`src/rtl/bus_owner_arbiter.sv`:
```
// bus_owner_arbiter: registered round-robin owner of the CPU bus mux select with hold-time preemption
module bus_owner_arbiter #(
    parameter int NUM_SRC = 24,
    parameter int SEL_W = 5,
    parameter int MAX_HOLD = 4,
    parameter logic [SEL_W-1:0] IDLE_SEL = {SEL_W{1'b1}}
) (
    input  logic               clk,
    input  logic               clr,
    input  logic [NUM_SRC-1:0] req,
    input  logic               lock,
    output logic [NUM_SRC-1:0] gnt,
    output logic [SEL_W-1:0]   bus_sel,
    output logic               bus_busy,
    output logic               preempt
);
    localparam int IW = $clog2(NUM_SRC);
    localparam int HW = $clog2(MAX_HOLD + 1);
    typedef enum logic {IDLE, OWN} state_t;
    state_t state_q, state_d;
    logic [IW-1:0] last_q, last_d, pick;
    logic [HW-1:0] hold_q, hold_d;
    logic [NUM_SRC-1:0] gnt_q, gnt_d, cand;
    logic [SEL_W-1:0] sel_q, sel_d;
    logic busy_q, busy_d, pre_q, pre_d, found;
    function automatic logic [IW-1:0] wrap(input int v);
        return IW'(v % NUM_SRC);
    endfunction
    // round-robin scan from last+1; in OWN, last is the owner and is excluded as a contender
    always_comb begin
        cand = req;
        if (state_q == OWN) cand[last_q] = 1'b0;
        found = 1'b0;
        pick = last_q;
        for (int k = 1; k <= NUM_SRC; k++) begin
            if (!found && cand[wrap(int'(last_q) + k)]) begin
                found = 1'b1;
                pick = wrap(int'(last_q) + k);
            end
        end
    end
    // next owner: release beats preemption beats keeping; last always tracks the owner
    always_comb begin
        state_d = state_q;
        last_d = last_q;
        hold_d = hold_q;
        pre_d = 1'b0;
        if (state_q == IDLE) begin
            if (found) begin
                state_d = OWN;
                last_d = pick;
                hold_d = HW'(1);
            end
        end else if (!req[last_q]) begin
            state_d = found ? OWN : IDLE;
            last_d = found ? pick : last_q;
            hold_d = found ? HW'(1) : '0;
        end else if (hold_q >= HW'(MAX_HOLD) && !lock && found) begin
            last_d = pick;
            hold_d = HW'(1);
            pre_d = 1'b1;
        end else begin
            hold_d = (hold_q >= HW'(MAX_HOLD)) ? hold_q : hold_q + HW'(1);
        end
        busy_d = state_d == OWN;
        gnt_d = busy_d ? (NUM_SRC'(1) << last_d) : '0;
        sel_d = busy_d ? SEL_W'(last_d) : IDLE_SEL;
    end
    // state and registered outputs; clr starts last at the top so source 0 wins first
    always_ff @(posedge clk) begin
        if (clr) begin
            state_q <= IDLE;
            last_q <= IW'(NUM_SRC - 1);
            hold_q <= '0;
            gnt_q <= '0;
            sel_q <= IDLE_SEL;
            busy_q <= 1'b0;
            pre_q <= 1'b0;
        end else begin
            state_q <= state_d;
            last_q <= last_d;
            hold_q <= hold_d;
            gnt_q <= gnt_d;
            sel_q <= sel_d;
            busy_q <= busy_d;
            pre_q <= pre_d;
        end
    end
    assign gnt = gnt_q;
    assign bus_sel = sel_q;
    assign bus_busy = busy_q;
    assign preempt = pre_q;
endmodule

```
`config.mk`:
```
export PLATFORM = ihp-sg13g2
export DESIGN_NAME = bus_owner_arbiter
export DESIGN_NICKNAME = d
export VERILOG_FILES = /design/src/rtl/bus_owner_arbiter.sv
export SDC_FILE = /design/constraint.sdc
export NUM_CORES = 1
export LEC_CHECK = 0
export BUFFER_PORTS_ARGS = -buffer_cell sg13g2_buf_2
export CORE_UTILIZATION = 30
export CTS_CLUSTER_DIAMETER = 100
export DETAILED_ROUTE_END_ITERATION = 6
export HOLD_SLACK_MARGIN = 0.02
export PLACE_DENSITY = 0.42
export SYNTH_ARGS = -nofsm -noshare
export SYNTH_HDL_FRONTEND = slang
export SYNTH_SLANG_ARGS = --single-unit
```
`constraint.sdc`:
```
create_clock -name clk -period 2.9 [get_ports clk]
set_input_delay 0.29 -clock clk [delete_from_list [all_inputs] [get_ports clk]]
set_output_delay 0.29 -clock clk [all_outputs]
set_load 0.01 [all_outputs]
```
==> flow_metrics.py, run 1 <==
metrics = {
    "outcome": {
        "outcome": "finished with violations",
        "violations": "negative setup slack",
    },
    "setup_path": {
        "r2r_setup_slack_ns": -0.15,
        "slowest_stage": "dfrbpq_2",
        "cpPeakStageDelay_ns": 0.21,
        "crit_chain": "buf_8 > buf_8 > buf_1 > mux2_1 > mux4_1 > buf_8 > nor2_1 > o21ai_1 > a221oi_1 > buf_2 > nand4_1 > buf_4 > nor4_2 > buf_8 > buf_1 > a221oi_1 > buf_2 > a221oi_1 > a21oi_2 > nor4_2 > nor2b_1",
        "r2r_cells": 21,
        "cp_max_fo": 7,
        "r2r_end": "gnt[1]",
        "r2r-start": "last_q[2]",
        "crit_top_cell": "buf_8",
        "cp.required_ns": 2.94,
        "cp-end-kind": "flip-flop",
        "cp-start-kind": "flip-flop",
        "critPathKind": "reg -> reg",
        "arrival_ns": 3.09,
    },
    "global_route": {
        "grt_max_degree": 9,
        "grt_use_total_pct": 10.5,
        "antenna_found_initial": 0,
        "grt_pass1_vias": 9130,
        "gr-total-overflow": 0,
        "grt_pass1_wl_mm": 65.6,
    },
    "timing": {
        "drv_fanout": 0,
        "rsz0062_at_grt": "true",
        "slew_headroom_pct": 85.3,
        "fin_crit_ns": 3.05,
        "setup_ws_ns": -0.152,
        "worstMarginPinSlew_ns": 0.369,
        "hold_violations": 0,
        "drv_slew": 0,
        "skew_ns": 0.00765,
        "fin_crit_sh_pct": 105,
        "setup_violations": 27,
        "max_freq_mhz": 328,
    },
    "clocking": {
        "clk_pin_slew_ns": 0.03,
        "numCtsBuffers": 9,
        "cts_max_path_buffers": 2,
        "cts_num_sinks": 39,
        "ctsHtreeMaxLevel": 3,
        "cts_tree": "done",
        "clkLatencyLatePin_ns": 0.17,
        "ctsRootBufferMaster": "buf_8",
        "postCtsHoldBufs": 0,
    },
    "drt": {
        "ant_nets": 0,
        "vias_per_cell": 6.23,
        "drt-total-wl_mm": 44.7,
        "routed-wl-metal4_mm": 3.01,
        "drt-pass1-iter-count": 4,
        "route.metal3.wl_mm": 20.3,
        "drc": 0,
        "drtIter0Drc": 603,
        "metal2_length_mm": 21.3,
        "via_count": 9117,
        "post_drt_wl_per_cell_um": 30.5,
    },
    "floorplan": {
        "core_area_sq_um": 39400,
        "die_w_um": 236,
        "start_util_pct": 30.8,
        "die_y_um": 236,
        "io_pins": 58,
        "dieArea_sq_um": 55800,
        "n_tap_cell": 0,
        "rows": 52,
    },
    "synth": {
        "yosys_warnings": 1,
        "synth_comb_area_leader": "simple AND/OR/NAND/NOR gates",
        "synth_cell_type_count": 39,
        "synth-xor-area-share_pct": 0.957,
        "yosysTopAreaCell": "dfrbpq_1",
        "yosys_register_bits": 39,
        "syn_avg_cell_area_sq_um": 12.8,
        "synth_seq_area_share_pct": 15.7,
        "synth_cells": 952,
        "synth_simple_gate_area_share_pct": 35.1,
        "netlist_top_cells_area": "dfrbpq_1 16%, mux4_1 9.4%, mux2_1 9.4%",
        "synth_top_area_share_pct": 15.7,
        "synth_compound_area_share_pct": 18.0,
        "synth.area.mux_share_pct": 18.8,
        "netlist_area_sq_um": 12100,
    },
    "place": {
        "dp_hpwl_mm": 38.5,
        "placed_cell_area_sq_um": 15600,
        "place_ws_ns": -0.263,
        "gp_congestion": 0.546,
        "port_buffers": 57,
    },
    "finish": {
        "fillerInstances": 2642,
        "layout_commonest_cell": "buf_1",
        "areaGrowthSynthToFinish_pct": 37.0,
        "final_cell_mix": "382 x buf_1, 150 x buf_2, 90 x nor2_1",
        "drive_gt1_share_pct": 17.4,
        "diodes": 0,
        "nets": 1492,
        "final_cell_area_sq_um": 16600,
    },
    "min_path": {
        "whs_endpoint": "hold_q[2]",
        "hold_path.class": "reg -> reg",
        "min_delay_path_depth": 2,
        "hold_start": "hold_q[0]",
    },
    "job": {
        "maxCapViolCount": 0,
    },
}
## stage by stage
step	cells	util [%]	TNS (ns)	hold slack [ns]
after global routing	1464	42.2	-8.13	0.327
after detailed placement	1389	39.5	-6.55	0.297
after CTS	1439	41.2	-1.47	0.313
after global placement	1389	39.5	-5.94	0.308
after floorplan	990	-	0	0.284
final	1464	42.2	-2.59	0.312
## state kept, by name, indices dropped and copies added, names as in the netlist
signal	flops
bus_sel	5
bus_busy	1
gnt	24
last_q	5
preempt	1
hold_q	3
## layout make-up
cell class                 count  area, sq um  area share [%]
clock buffer                   9          212            1.28
clock inverter                 1         5.44          0.0327
inverter                      24          136           0.818
multi-input combinational    770         8960            53.9
sequential                    39         1910            11.5
tie                           39          283            1.70
timing repair buffer         582         5110            30.8
## worst max path at each step
stage              start      end  slack [ns]
6_report       last_q[2]   gnt[1]       -0.15
3_5_place_dp   last_q[1]  gnt[16]       -0.26
5_1_grt        last_q[2]  gnt[13]       -0.31
3_3_place_gp   last_q[1]  gnt[16]       -0.24
4_1_cts        last_q[1]   gnt[5]       -0.10
2_1_floorplan    req[12]   gnt[2]        0.23
## what timing repair did
| action | in CTS | in global routing |
|---|---|---|
| hold endpoints to repair | 0 | 0 |
| resized for setup | 29 | 44 |
| endpoints found under the setup margin | 35 | 37 |
| pin swaps | 35 | 26 |
| setup buffers | 42 | 31 |
## cell families (layout without fill, tap and decap cells)
family	after synthesis	in the layout
AOI/OAI and AO/OA	202	202
xor gates and xnor gates	8	8
buffers and inverters	142	616
DFF	39	39
muxes	93	93
other	1	39
and+or+nand+nor	467	467
## synth_stat cells, drive strengths merged
library cell and number:
or3 12, a21oi 50, xor2 2, a22oi 26, nand3 39, xnor2 6, mux2 63, nand4 22
o21ai 68, or2 22, dfrbpq 39, nand3b 14, nand2b 28, nor4 18, a21o 14, or4 6
a221oi 44, nor2b 27, mux4 30, nor3 33, inv 24, nor2 103, and4 7, and3 13
nand2 88, tiehi 1, buf 118, and2 35
## critical path, delay by kind of cell, from the launching register on
family,cells,cell delay (ns)
buffers and inverters,9,0.91
and+or+nand+nor,5,0.72
AOI/OAI and AO/OA,5,0.68
muxes,2,0.39
DFF,1,0.21
## per-layer routing
layer | GRT usage [%] | share of wire, %
Metal4 | 0.460 | 6.7
Metal5 | 0 | 0.10
Metal2 | 24.8 | 48
Metal3 | 17.3 | 46
Power of run 1 is left out: the tool's default activity adds up to more than one toggle a clock period on the data nets, which glitch-free logic cannot reach.
==> run 2: changes to the inputs <==
--- a/config.mk
+++ b/config.mk
@@ -7,10 +7,11 @@
 export LEC_CHECK = 0
 export BUFFER_PORTS_ARGS = -buffer_cell sg13g2_buf_2
 export CORE_UTILIZATION = 30
-export CTS_CLUSTER_DIAMETER = 100
+export CTS_CLUSTER_DIAMETER = 200
 export DETAILED_ROUTE_END_ITERATION = 6
 export HOLD_SLACK_MARGIN = 0.02
 export PLACE_DENSITY = 0.42
+export SETUP_SLACK_MARGIN = 0.1
 export SYNTH_ARGS = -nofsm -noshare
 export SYNTH_HDL_FRONTEND = slang
 export SYNTH_SLANG_ARGS = --single-unit
==> flow_metrics.py, run 2 (synthesis results as in run 1) <==
metrics = {
    "clocking": {
        "cts_num_sinks": 39,
        "cts_max_path_buffers": 2,
        "numCtsBuffers": 9,
        "cts_tree": "done",
        "postCtsHoldBufs": 0,
        "clkLatencyLatePin_ns": 0.18,
        "clk_pin_slew_ns": 0.03,
        "ctsRootBufferMaster": "buf_8",
        "ctsHtreeMaxLevel": 3,
    },
    "timing": {
        "fin_tns_setup_ns": -3.21,
        "drv_fanout": 0,
        "skew_ns": 0.00792,
        "worstMarginPinSlew_ns": 0.336,
        "rsz0062_at_grt": "true",
        "drv_slew": 0,
        "max_freq_mhz": 327,
        "setup_ws_ns": -0.162,
        "setup_violations": 28,
        "hold_violations": 0,
        "fin_crit_sh_pct": 106,
        "fin_crit_ns": 3.06,
        "slew_headroom_pct": 86.6,
    },
    "drt": {
        "via_count": 9083,
        "drtIter0Drc": 691,
        "routed-wl-metal4_mm": 2.77,
        "vias_per_cell": 6.20,
        "drt-total-wl_mm": 44.7,
        "drc": 0,
        "route.metal3.wl_mm": 20.4,
        "ant_nets": 0,
        "metal2_length_mm": 21.5,
        "post_drt_wl_per_cell_um": 30.5,
        "drt-pass1-iter-count": 5,
    },
    "finish": {
        "diodes": 0,
        "largest_register_ffs": 24,
        "fillerInstances": 2645,
        "final_cell_mix": "384 x buf_1, 151 x buf_2, 91 x nor2_1",
        "layout_commonest_cell": "buf_1",
        "areaGrowthSynthToFinish_pct": 36.7,
        "drive_gt1_share_pct": 17.3,
        "nets": 1494,
    },
    "setup_path": {
        "cpPeakStageDelay_ns": 0.29,
        "arrival_ns": 3.11,
        "startpoint": "last_q[2]",
        "crit_chain": "buf_8 > mux2_1 > mux4_1 > a221oi_1 > o21ai_1 > a221oi_1 > buf_2 > nand4_1 > buf_4 > nor4_2 > buf_8 > buf_1 > a221oi_1 > buf_2 > a221oi_1 > a21oi_2 > nor4_2 > nor2b_1",
        "cp.depth": 18,
        "slowest_stage": "mux4_1",
        "r2r-start": "last_q[2]",
        "cp-endpoint": "gnt[1]",
        "crit_family": "compound AO/OA/AOI/OAI gates",
        "r2r_cells": 18,
        "r2r_end": "gnt[1]",
        "cp-end-kind": "flip-flop",
        "crit_top_cell": "a221oi_1",
        "cp.required_ns": 2.94,
        "cp_max_fo": 7,
        "r2r_setup_slack_ns": -0.16,
        "cp-start-kind": "flip-flop",
        "critPathKind": "reg -> reg",
        "worst-path-buf-inv": 6,
    },
    "place": {
        "dp_hpwl_mm": 38.5,
        "place_ws_ns": -0.263,
        "port_buffers": 57,
        "gp_congestion": 0.546,
    },
    "global_route": {
        "grt_max_degree": 9,
        "gr-total-overflow": 0,
        "grt_pass1_vias": 9151,
        "antenna_found_initial": 0,
        "grt_use_total_pct": 10.5,
        "grt_pass1_wl_mm": 65.7,
    },
    "outcome": {
        "outcome": "finished with violations",
        "violations": "negative setup slack",
    },
    "floorplan": {
        "n_tap_cell": 0,
        "die_y_um": 236,
        "io_pins": 58,
        "dieArea_sq_um": 55800,
        "rows": 52,
        "core_area_sq_um": 39400,
        "die_w_um": 236,
        "start_util_pct": 30.8,
    },
    "min_path": {
        "hold_path.class": "reg -> reg",
    },
    "job": {
        "maxCapViolCount": 0,
    },
}
run 2: cell type report:
| type | count | area [sq um] | area share [%] |
|---|---|---|---|
| Multi-Input combinational cell | 770 | 8960 | 54.0 |
| Inverter | 24 | 136 | 0.820 |
| Clock inverter | 1 | 5.44 | 0.0328 |
| Timing Repair Buffer | 584 | 5090 | 30.6 |
| Tie cell | 39 | 283 | 1.71 |
| Sequential cell | 39 | 1910 | 11.5 |
| Clock buffer | 9 | 212 | 1.28 |
run 2: through the flow:
stage | utilization (%) | cell area [sq um] | std cells | hold slack, ns
2_1_floorplan | - | 12400 | 990 | 0.284
3_3_place_gp | 39.5 | 15600 | 1389 | 0.308
3_5_place_dp | 39.5 | 15600 | 1389 | 0.297
4_1_cts | 41.2 | 16300 | 1441 | 0.313
5_1_grt | 42.1 | 16600 | 1466 | 0.327
6_report | 42.1 | 16600 | 1466 | 0.311
run 2: per-layer routing:
metal	vias up	track usage, %	part of all wire [%]
Metal2	4283	24.8	48
Metal4	0	0.460	6.2
Metal3	316	17.3	46
Metal5	-	0	0
Metal1	4484	-	-
run 2: repair_timing:
item	in CTS	in global routing
endpoints found under the hold margin	0	0
setup buffers	42	25
resized for setup	31	37
gates cloned	0	0
setup endpoints to repair	37	37
pin swaps	37	26
run 2: worst min-delay path, cell delays in order, from the launching register on:
cell and delay (ns):
dfrbpq_1 0.18, nand3_1 0.04, a221oi_1 0.05
run 2: worst min path at each step:
stage          cells past startpoint        end       from  slack (ns)
2_1_floorplan                      2  hold_q[2]  hold_q[0]        0.28
3_3_place_gp                       2  hold_q[2]  hold_q[0]        0.31
3_5_place_dp                       2  hold_q[2]  hold_q[0]        0.30
4_1_cts                            2  hold_q[2]  hold_q[0]        0.31
5_1_grt                            2  hold_q[2]  hold_q[0]        0.33
6_report                           2  hold_q[2]  hold_q[0]        0.31
Power of run 2 is left out for the same reason.
